===== src/rtl/ftf_decoder_29.sv =====
// ftf_decoder_29: three-stage pipelined decoder for 29-bit FTF codewords.
// A codeword is decoded as the weighted sum of its set bits. Bit k carries weight F(k+1),
// using the Fibonacci numbers F(1) = F(2) = 1. Bit 0 therefore weighs 1 and bit 28 weighs F(29).
// The sum is formed in `FBLEN29+1 bits. Any sum above MAX_VALUE is flagged with range_err.
//
// Ports:
//   clock       sole clock, rising edge
//   reset       synchronous, active-high reset
//   codein      FTF codeword, bit 28 = MSB
//   code_valid  codein is valid this cycle
//   code_ready  decoder accepts codein this cycle (combinational)
//   dataout     decoded value (low `FBLEN29 bits of the sum)
//   data_valid  dataout/range_err valid
//   data_ready  downstream accepts dataout
//   range_err   decoded sum exceeds MAX_VALUE
//   err_count   saturating count of delivered range errors

`ifndef FBLEN29
`define FBLEN29 20
`endif
`ifndef FNS30
`define FNS30 832040
`endif

module ftf_decoder_29 #(
   parameter int unsigned MAX_VALUE = `FNS30 - 1
) (
   input  logic                clock,
   input  logic                reset,
   input  logic [28:0]         codein,
   input  logic                code_valid,
   output logic                code_ready,
   output logic [`FBLEN29-1:0] dataout,
   output logic                data_valid,
   input  logic                data_ready,
   output logic                range_err,
   output logic [15:0]         err_count
);

   localparam int unsigned SW = `FBLEN29 + 1;

   // Fibonacci number F(n), where F(1) = F(2) = 1.
   // It is only called with constant arguments, so it folds to constants.
   function automatic logic [SW-1:0] fns(input int unsigned n);
      logic [SW-1:0] a;
      logic [SW-1:0] b;
      logic [SW-1:0] t;
      a = SW'(1);
      b = SW'(1);
      for (int unsigned i = 2; i < n; i++) begin
         t = a + b;
         a = b;
         b = t;
      end
      return b;
   endfunction

   // Pipeline state
   logic          r_s1_valid;
   logic [28:0]   r_s1_code;
   logic          r_s2_valid;
   logic [SW-1:0] r_p0;
   logic [SW-1:0] r_p1;
   logic [SW-1:0] r_p2;
   logic          r_data_valid;
   logic [`FBLEN29-1:0] r_dataout;
   logic          r_range_err;
   logic [15:0]   r_err_count;

   logic          w_advance;
   logic [SW-1:0] w_p0;
   logic [SW-1:0] w_p1;
   logic [SW-1:0] w_p2;
   logic [SW-1:0] w_sum;
   logic          w_over;
   logic          w_err_xfer;

   // The whole pipeline moves in lockstep: it advances whenever the output slot is free
   // or is being drained this cycle.
   assign w_advance  = !r_data_valid || data_ready;
   assign code_ready = w_advance;

   // Partial sums over the three bit groups held in S1
   always_comb begin
      w_p0 = '0;
      w_p1 = '0;
      w_p2 = '0;
      for (int unsigned k = 0; k < 10; k++) begin
         if (r_s1_code[k]) w_p0 = w_p0 + fns(k + 1);
      end
      for (int unsigned k = 10; k < 20; k++) begin
         if (r_s1_code[k]) w_p1 = w_p1 + fns(k + 1);
      end
      for (int unsigned k = 20; k < 29; k++) begin
         if (r_s1_code[k]) w_p2 = w_p2 + fns(k + 1);
      end
   end

   // The maximum sum is F(31) - 1, so it fits in SW bits without overflow.
   assign w_sum      = r_p0 + r_p1 + r_p2;
   assign w_over     = 32'(w_sum) > MAX_VALUE;
   assign w_err_xfer = r_data_valid && data_ready && r_range_err;

   always_ff @(posedge clock) begin
      if (reset) begin
         r_s1_valid   <= 1'b0;
         r_s1_code    <= '0;
         r_s2_valid   <= 1'b0;
         r_p0         <= '0;
         r_p1         <= '0;
         r_p2         <= '0;
         r_data_valid <= 1'b0;
         r_dataout    <= '0;
         r_range_err  <= 1'b0;
         r_err_count  <= '0;
      end else begin
         if (w_advance) begin
            // S1: a cycle without code_valid enters the pipeline as a bubble.
            r_s1_valid   <= code_valid;
            r_s1_code    <= codein;
            // S2
            r_s2_valid   <= r_s1_valid;
            r_p0         <= w_p0;
            r_p1         <= w_p1;
            r_p2         <= w_p2;
            // S3: output data only changes when a real word arrives.
            r_data_valid <= r_s2_valid;
            if (r_s2_valid) begin
               r_dataout   <= w_sum[`FBLEN29-1:0];
               r_range_err <= w_over;
            end
         end
         if (w_err_xfer && (r_err_count != 16'hFFFF)) begin
            r_err_count <= r_err_count + 16'd1;
         end
      end
   end

   assign dataout    = r_dataout;
   assign data_valid = r_data_valid;
   assign range_err  = r_range_err;
   assign err_count  = r_err_count;

endmodule


===== config.mk =====
export PLATFORM = ihp-sg13g2
export DESIGN_NAME = ftf_decoder_29
export DESIGN_NICKNAME = d
export VERILOG_FILES = /design/src/rtl/ftf_decoder_29.sv
export SDC_FILE = /design/constraint.sdc
export NUM_CORES = 1
export LEC_CHECK = 0
export BUFFER_PORTS_ARGS = -buffer_cell sg13g2_buf_2
export CORE_ASPECT_RATIO = 0.5
export CORE_MARGIN = 18
export CORE_UTILIZATION = 32
export CTS_BUF_LIST = sg13g2_buf_2
export CTS_CLUSTER_DIAMETER = 50
export CTS_CLUSTER_SIZE = 5
export DETAILED_ROUTE_END_ITERATION = 6
export MAX_ROUTING_LAYER = Metal4
export PLACE_DENSITY_LB_ADDON = 0.1
export SLEW_MARGIN = 20
export SYNTH_ARGS = -nofsm -noshare
export SYNTH_HDL_FRONTEND = slang
export SYNTH_SLANG_ARGS = --single-unit

===== constraint.sdc =====
create_clock -name clock -period 3.95 [get_ports clock]
set_input_delay 0.79 -clock clock [delete_from_list [all_inputs] [get_ports clock]]
set_output_delay 0.79 -clock clock [all_outputs]
set_load 0.05 [all_outputs]

==> impl_metrics.env, run 1 <==
export IMPL_outcome="finished with violations"
export IMPL_violations="fanout limit"
export IMPL_clock_sinks=113
export IMPL_pwr_share_comb_pct=32.7
export IMPL_clock_latency_ns=0.49
export IMPL_min_period_ns=3.00
export IMPL_dpl_hpwl_mm=38.3
export IMPL_intPower_mw=2.39
export IMPL_worst_pin_slew_ns=0.381
export IMPL_drive_above_1_share_pct=7.07
export IMPL_num_rows=48
export IMPL_cp_num_buf_inv=3
export IMPL_yosysSeqAreaShare_pct=25.8
export IMPL_timing_slew_headroom_pct=84.8
export IMPL_fmax_mhz=333
export IMPL_drv_fanout=1
export IMPL_slew_viol_final=0
export IMPL_synthSimpleGateAreaFrac_pct=30.0
export IMPL_clockPowerShare_pct=17.8
export IMPL_vias=11500
export IMPL_p_leak_nw=2780
export IMPL_period_share_pct=75.9
export IMPL_die_h_um=219
export IMPL_crit_type="reg -> reg"
export IMPL_endpoint_kind="flip-flop"
export IMPL_synthXorXnorAreaFrac_pct=10.1
export IMPL_syn_to_final_growth_pct=3.99
export IMPL_grt_pass1_vias=12400
export IMPL_first_pass_iters=4
export IMPL_syn_cell_area_um2=21500
export IMPL_cp_max_fo=8
export IMPL_power_density_nw_per_um2=159
export IMPL_cts_setup_buffers=0
export IMPL_synth_cell_types=40
export IMPL_num_io_pins=72
export IMPL_required_ns=4.29
export IMPL_worst_path_max_delay_cell="xnor2_1"
export IMPL_cpPeakStageDelay_ns=0.27
export IMPL_irDropWorstVdd_mv=4.58
export IMPL_synth_seq_cells=113
export IMPL_place_gp_congestion=0.590
export IMPL_p_seq_share_pct=49.4
export IMPL_wl_metal4_um=434
export IMPL_metal2_length_mm=23.7
export IMPL_rsz0062_at_grt="no"
export IMPL_power_switching_mw=1.16
export IMPL_ys_dominant_reg_cell="dfrbpq_1"
export IMPL_finalNetCount=1943
export IMPL_cts_path_max_buffers=3
export IMPL_hold_violations=0
export IMPL_drtIter0Drc=473
export IMPL_dp_cells=1859
export IMPL_cts_max_level=5
export IMPL_fin_ws_ns=0.951
export IMPL_avgViaCountPerCell=5.96
export IMPL_core_area_um2=66400
export IMPL_die_w_um=402
export IMPL_finalClockSkew_ns=0.0420
export IMPL_fin_cells=1924
export IMPL_start_kind="flip-flop"
export IMPL_path_cells="buf_1 > buf_1 > buf_1 > nand2b_1 > a22oi_1 > and3_1 > nor4_2 > o21ai_1 > a21oi_2 > xnor2_1 > a21oi_1 > o21ai_1 > nand4_1 > a21oi_2 > mux2_1 > nand2_1"
export IMPL_antenna_found_initial=1
export IMPL_finalSetupTns_ns=0
export IMPL_tapCellCount=0
export IMPL_clk_pin_slew_ns=0.09
export IMPL_cp_top_family="compound AO/OA/AOI/OAI gates"
export IMPL_syn_mean_instance_area_um2=12.3
export IMPL_routedWlPerCell_um=25.1
export IMPL_critical_path_arrival_ns=3.34
export IMPL_synthMuxAreaShare_pct=2.04
export IMPL_holdBufCountCts=0
export IMPL_cap_violations=0
export IMPL_place_port_buffers=71
export IMPL_root_buffer="buf_2"
export IMPL_swShare_pct=32.6
export IMPL_wl_metal3_mm=24.1
export IMPL_synth_cells=1749
export IMPL_grt_use_total_pct=9.96
export IMPL_grt_remaining_overflow=0
export IMPL_setup_viol=0
export IMPL_ant_nets=0
export IMPL_grt_max_degree=17
export IMPL_hp_class="reg -> reg"
export IMPL_cts_resized=0
export IMPL_cp_common_cell="buf_1"
export IMPL_cts_made_buffers=49
export IMPL_pre_cts_slack_ns=1.02
export IMPL_yosysWarnings=1
export IMPL_finalInstanceArea_um2=22300
export IMPL_cts_tree="done"
export IMPL_total_power_mw=3.55
export IMPL_start_util_pct=32.3
export IMPL_placed_cell_area_um2=21800
export IMPL_drt_wl_total_mm=48.2
export IMPL_dieArea_um2=88200
export IMPL_synth_compound_area_share_pct=20.6
export IMPL_synth_comb_area_leader="simple AND/OR/NAND/NOR gates"
export IMPL_grt_pass1_wl_mm=77.2
export IMPL_drcViolationCount=0
## kinds of logic after synthesis
kind of cell	Yosys count
other cells	1
buf+inv	266
flops	113
xor+xnor	150
compound gates	441
simple gates	755
mux	23
## flip-flops by register name, summed over array words and instances (netlist names)
| register | cells |
|---|---|
| r_p1 | 15 |
| r_p2 | 21 |
| r_s1_valid | 1 |
| r_p0 | 8 |
| dataout | 20 |
| err_count | 16 |
| range_err | 1 |
| data_valid | 1 |
| r_s1_code | 29 |
| r_s2_valid | 1 |
## through the flow
| step | hold slack, ns | utilization, % |
|---|---|---|
| final | 0.303 | 33.6 |
| after global routing | 0.318 | 33.6 |
| after CTS | 0.296 | 33.6 |
| after detailed placement | 0.287 | 32.8 |
| after global placement | 0.284 | 32.8 |
| after floorplan | 0.273 | - |
## worst register-to-register path: stages, from the launching register on
cell	delay, ns
dfrbpq_1	0.23
buf_1	0.17
buf_1	0.16
buf_1	0.18
nand2b_1	0.12
a22oi_1	0.10
and3_1	0.11
nor4_2	0.20
o21ai_1	0.17
a21oi_2	0.13
xnor2_1	0.27
a21oi_1	0.27
o21ai_1	0.14
nand4_1	0.24
a21oi_2	0.15
mux2_1	0.19
nand2_1	0.03
## path summary, 6_finish.rpt
kind	startpoint	cells after the start	endpoint	slack (ns)
max reg2reg	r_s1_code[13]	16	r_p1[12]	0.95
min reg2reg	dataout[16]	2	dataout[16]	0.30
min	dataout[16]	2	dataout[16]	0.30
max	r_s1_code[13]	16	r_p1[12]	0.95
## cell usage after synthesis (40+ instances only)
cell | instances | area [µm²]
a21o_1 | 43 | 546
a21oi_1 | 164 | 1490
a22oi_1 | 51 | 553
and2_1 | 41 | 372
buf_1 | 133 | 965
buf_2 | 40 | 363
dfrbpq_1 | 113 | 5540
inv_1 | 47 | 256
nand2_1 | 227 | 1650
nand2b_1 | 48 | 435
nand3_1 | 68 | 617
nor2_1 | 159 | 1150
nor2b_1 | 46 | 417
nor3_1 | 56 | 508
o21ai_1 | 152 | 1380
xnor2_1 | 106 | 1540
xor2_1 | 44 | 639
## cell usage in the layout, fill, tap and decap left out, types with 22 or more instances in the layout
cell type and n:
nor2_1 159, nor2b_1 46, and2_1 41, nor3_1 56, dfrbpq_1 113, a221oi_1 28
xnor2_1 106, mux2_1 22, buf_1 141, or2_1 25, a21o_1 43, nand2b_1 48
a21oi_1 164, buf_2 120, inv_1 62, o21ai_1 152, nand3_1 68, nand2_1 227
xor2_1 44, a22oi_1 51, tiehi 113
## layer usage
layer / up-vias / GRT usage, % / part of all wire (%)
Metal1: 6166 / - / -
Metal2: 5195 / 15.7 / 49
Metal3: 103 / 13.3 / 50
Metal4: 0 / 0 / 0.90
Metal5: - / - / 0
## final cells by class
class / instances / area (µm²)
Timing Repair Buffer: 212 / 1670
Tie cell: 113 / 820
Inverter: 52 / 296
Fill cell: 4627 / 44000
Clock buffer: 49 / 445
Antenna cell: 1 / 5.44
Clock inverter: 15 / 81.6
Multi-Input combinational cell: 1369 / 13500
Sequential cell: 113 / 5540
## power by group through the flow
stage	Combinational, mW	Clock [mW]	Sequential [mW]
detailed placement	1.17	0	1.79
global route	1.32	0.735	1.77
finish	1.16	0.633	1.76
floorplan	1.01	0	1.74
global placement	1.17	0	1.78
CTS	1.17	0.659	1.76
Power figures use the tool's default switching activity.
==> inputs of run 2 (changes only) <==
--- a/config.mk
+++ b/config.mk
@@ -5,6 +5,7 @@
 export SDC_FILE = /design/constraint.sdc
 export NUM_CORES = 1
 export LEC_CHECK = 0
+export ABC_AREA = 1
 export BUFFER_PORTS_ARGS = -buffer_cell sg13g2_buf_2
 export CORE_ASPECT_RATIO = 0.5
 export CORE_MARGIN = 18
==> constraint.sdc (replaced) <==
create_clock -name clock -period 2.65 [get_ports clock]
set_input_delay 0.53 -clock clock [delete_from_list [all_inputs] [get_ports clock]]
set_output_delay 0.53 -clock clock [all_outputs]
set_load 0.05 [all_outputs]
==> run 2 against run 1 <==
Against the previous run: the run still ends with fanout limit unresolved; sequential power is 52% higher; critical path depth is 4 higher; setup slack worse by 0.78 ns; synthesized cell count is 22% lower; fmax is 21% higher; count of clock-buffer cells in the layout stayed put; die area is 19% lower; highest routed layer unchanged.
==> impl_metrics.env, run 2 <==
export IMPL_synth_cell_types=36
export IMPL_worst_pin_slew_ns=0.461
export IMPL_syn_to_final_growth_pct=14.1
export IMPL_regArea_um2=5550
export IMPL_place_gp_congestion=0.595
export IMPL_p_leak_nw=2050
export IMPL_multiInputGateArea_um2=9820
export IMPL_metal2_usage_pct=13.4
export IMPL_dpl_hpwl_mm=27.5
export IMPL_cts_max_level=5
export IMPL_synthSimpleGateAreaFrac_pct=29.8
export IMPL_start_kind="flip-flop"
export IMPL_drtIter0Drc=282
export IMPL_synth_common_cells="268 x nand2_1, 142 x o21ai_1, 141 x inv_1"
export IMPL_cp_top_family="simple AND/OR/NAND/NOR gates"
export IMPL_core_area_um2=51400
export IMPL_drt_wl_total_mm=34.2
export IMPL_critical_path_arrival_ns=2.80
export IMPL_min_path_cells=2
export IMPL_final_cell_mix="256 x nand2_1, 155 x inv_1, 142 x o21ai_1"
export IMPL_grt_max_degree=17
export IMPL_synth_compound_area_share_pct=16.3
export IMPL_total_power_mw=5.51
export IMPL_min_period_ns=2.48
export IMPL_dieArea_um2=71300
export IMPL_power_density_nw_per_um2=288
export IMPL_grt_pass1_vias=9152
export IMPL_cts_path_max_buffers=3
export IMPL_synthDominantCellAreaShare_pct=33.0
export IMPL_r2r_start="r_s1_code[21]"
export IMPL_num_io_pins=72
export IMPL_grt_use_metal4_pct=0.0957
export IMPL_yosysMostFrequentCell="nand2_1"
export IMPL_busiest_layer="Metal2"
export IMPL_top_register="r_s1_code"
export IMPL_cp_num_buf_inv=2
export IMPL_ant_nets=0
export IMPL_grt_remaining_overflow=0
export IMPL_die_w_um=360
export IMPL_syn_mean_instance_area_um2=12.3
export IMPL_cap_violations=0
export IMPL_path_cells="buf_8 > nand2_2 > inv_1 > o21ai_1 > xnor2_1 > nor3_2 > nor2_2 > nand2b_2 > nor2_2 > o21ai_1 > xor2_1 > nand2_2 > nand2_1 > xor2_1 > nor2_2 > nand2_1 > nand3b_1 > nand3_1 > o21ai_1 > a21oi_1"
export IMPL_synth_cells=1365
export IMPL_hold_start="reset"
export IMPL_finalSetupTns_ns=0
export IMPL_cts_made_buffers=49
export IMPL_cts_tree="done"
export IMPL_clock_sinks=113
export IMPL_pre_cts_slack_ns=-0.0342
export IMPL_cp_max_fo=5
export IMPL_metal3_usage_pct=11.6
export IMPL_grt_pass1_wl_mm=53.3
export IMPL_violations="fanout limit"
export IMPL_antenna_found_initial=1
export IMPL_finalClockSkew_ns=0.0423
export IMPL_synth_comb_area_leader="simple AND/OR/NAND/NOR gates"
export IMPL_layout_commonest_cell="nand2_1"
export IMPL_fin_ws_ns=0.174
export IMPL_worst_path_max_delay_cell="dfrbpq_2"
export IMPL_required_ns=2.97
export IMPL_irDropWorstVdd_mv=4.11
export IMPL_placed_cell_area_um2=18100
export IMPL_start_util_pct=32.7
export IMPL_grt_use_total_pct=8.61
export IMPL_synthMuxAreaShare_pct=0
export IMPL_finalInstanceArea_um2=19200
export IMPL_worst_r2r_cell_count=20
export IMPL_first_pass_iters=4
export IMPL_period_share_pct=93.4
export IMPL_outcome="finished with violations"
export IMPL_r2r_slack_ns=0.17
export IMPL_fmax_mhz=404
export IMPL_endpoint_kind="flip-flop"
export IMPL_synth_area_leader_cell="dfrbpq_1"
export IMPL_syn_cell_area_um2=16800
export IMPL_crit_type="reg -> reg"
export IMPL_yosysWarnings=1
export IMPL_synth_seq_cells=113
export IMPL_timing_slew_headroom_pct=81.6
export IMPL_yosysSeqAreaShare_pct=33.0
export IMPL_rsz0062_at_grt="yes"
export IMPL_root_buffer="buf_2"
export IMPL_clock_latency_ns=0.48
export IMPL_tapCellCount=0
export IMPL_routedWlPerCell_um=20.4
export IMPL_ys_dominant_reg_cell="dfrbpq_1"
export IMPL_slew_viol_final=0
export IMPL_finalNetCount=1691
export IMPL_drive_above_1_share_pct=15.1
export IMPL_place_port_buffers=71
export IMPL_synthTopCellsByArea="dfrbpq_1 33%, nand2_1 12%, o21ai_1 7.7%"
export IMPL_vias=8871
export IMPL_die_h_um=198
export IMPL_synthXorXnorAreaFrac_pct=11.5
export IMPL_cpPeakStageDelay_ns=0.23
export IMPL_clk_pin_slew_ns=0.05
export IMPL_drcViolationCount=0
export IMPL_avgViaCountPerCell=5.31
export IMPL_drv_fanout=1
export IMPL_num_rows=42
export IMPL_num_fill_cells=3523
export IMPL_hold_violations=0
export IMPL_hold_end="data_valid"
export IMPL_worstReg2RegEnd="r_p2[15]"
export IMPL_hp_class="in -> reg"
export IMPL_largest_register_ffs=29
export IMPL_setup_viol=0
-- run 2: changes by cell type in the layout (fill, tap and decap cells not counted), sizes merged, moves of 21 or more --
cell,delta
nor2,-39
a21oi,-27
nor3,-32
a221oi,-24
nand2,+88
a22oi,-47
a21o,-39
mux2,-22
or2,-21
nand2b,-24
inv,+106
and2,-35
buf,-25
nor2b,-22
-- run 2: report_power, final --
group,internal (mW),switching [mW]
clock,0.380,0.524
combinational,0.765,1.16
sequential,2.55,0.128
-- run 2: worst max-delay path by stage --
stage / from / to / slack [ns] / cells after the start
after floorplan: r_s1_code[10] / r_p1[10] / 0.45 / 20
after global placement: r_s1_code[22] / r_p2[14] / -0.02 / 22
after detailed placement: r_s1_code[22] / r_p2[14] / -0.03 / 22
after CTS: r_s1_code[22] / r_p2[15] / -0.004 / 20
after global routing: r_s1_code[10] / r_p1[12] / -0.04 / 22
final: r_s1_code[21] / r_p2[15] / 0.17 / 20
-- run 2: metrics by stage --
stage / utilization (%) / cells / hold slack, ns
4_1_cts: 36.2 / 1620 / 0.155
6_report: 37.3 / 1672 / 0.212
3_3_place_gp: 35.1 / 1556 / 0.280
2_1_floorplan: - / 1477 / 0.268
3_5_place_dp: 35.1 / 1556 / 0.287
5_1_grt: 37.3 / 1672 / 0.0996
-- run 2: cells by family after synthesis --
group | Yosys count
and+or+nand+nor | 609
AOI/OAI and AO/OA | 294
buffers and inverters | 215
xor gates and xnor gates | 133
DFF | 113
other | 1
-- run 2: cell type report --
type | count | share of cell area, %
Clock buffer | 49 | 2.32
Inverter | 158 | 4.79
Timing Repair Buffer | 187 | 7.90
Sequential cell | 113 | 29.0
Clock inverter | 15 | 0.426
Multi-Input combinational cell | 1036 | 51.3
Tie cell | 113 | 4.28
Antenna cell | 1 | 0.0284
-- run 2: per-layer routing --
layer / share of wire [%] / wire length, µm / vias up
Metal3: 48 / 16500 / 75
Metal5: 0 / 0 / -
Metal2: 50 / 17200 / 3857
Metal1: - / - / 4939
Metal4: 1.3 / 444 / 0
-- run 2: timing repair --
item                                    in CTS  in global routing
setup buffers                                0                 51
hold buffers                                 0                  0
gates resized for setup                      2                 46
gates cloned                                 0                  0
pin swaps                                    0                 48
endpoints found under the setup margin       3                 24
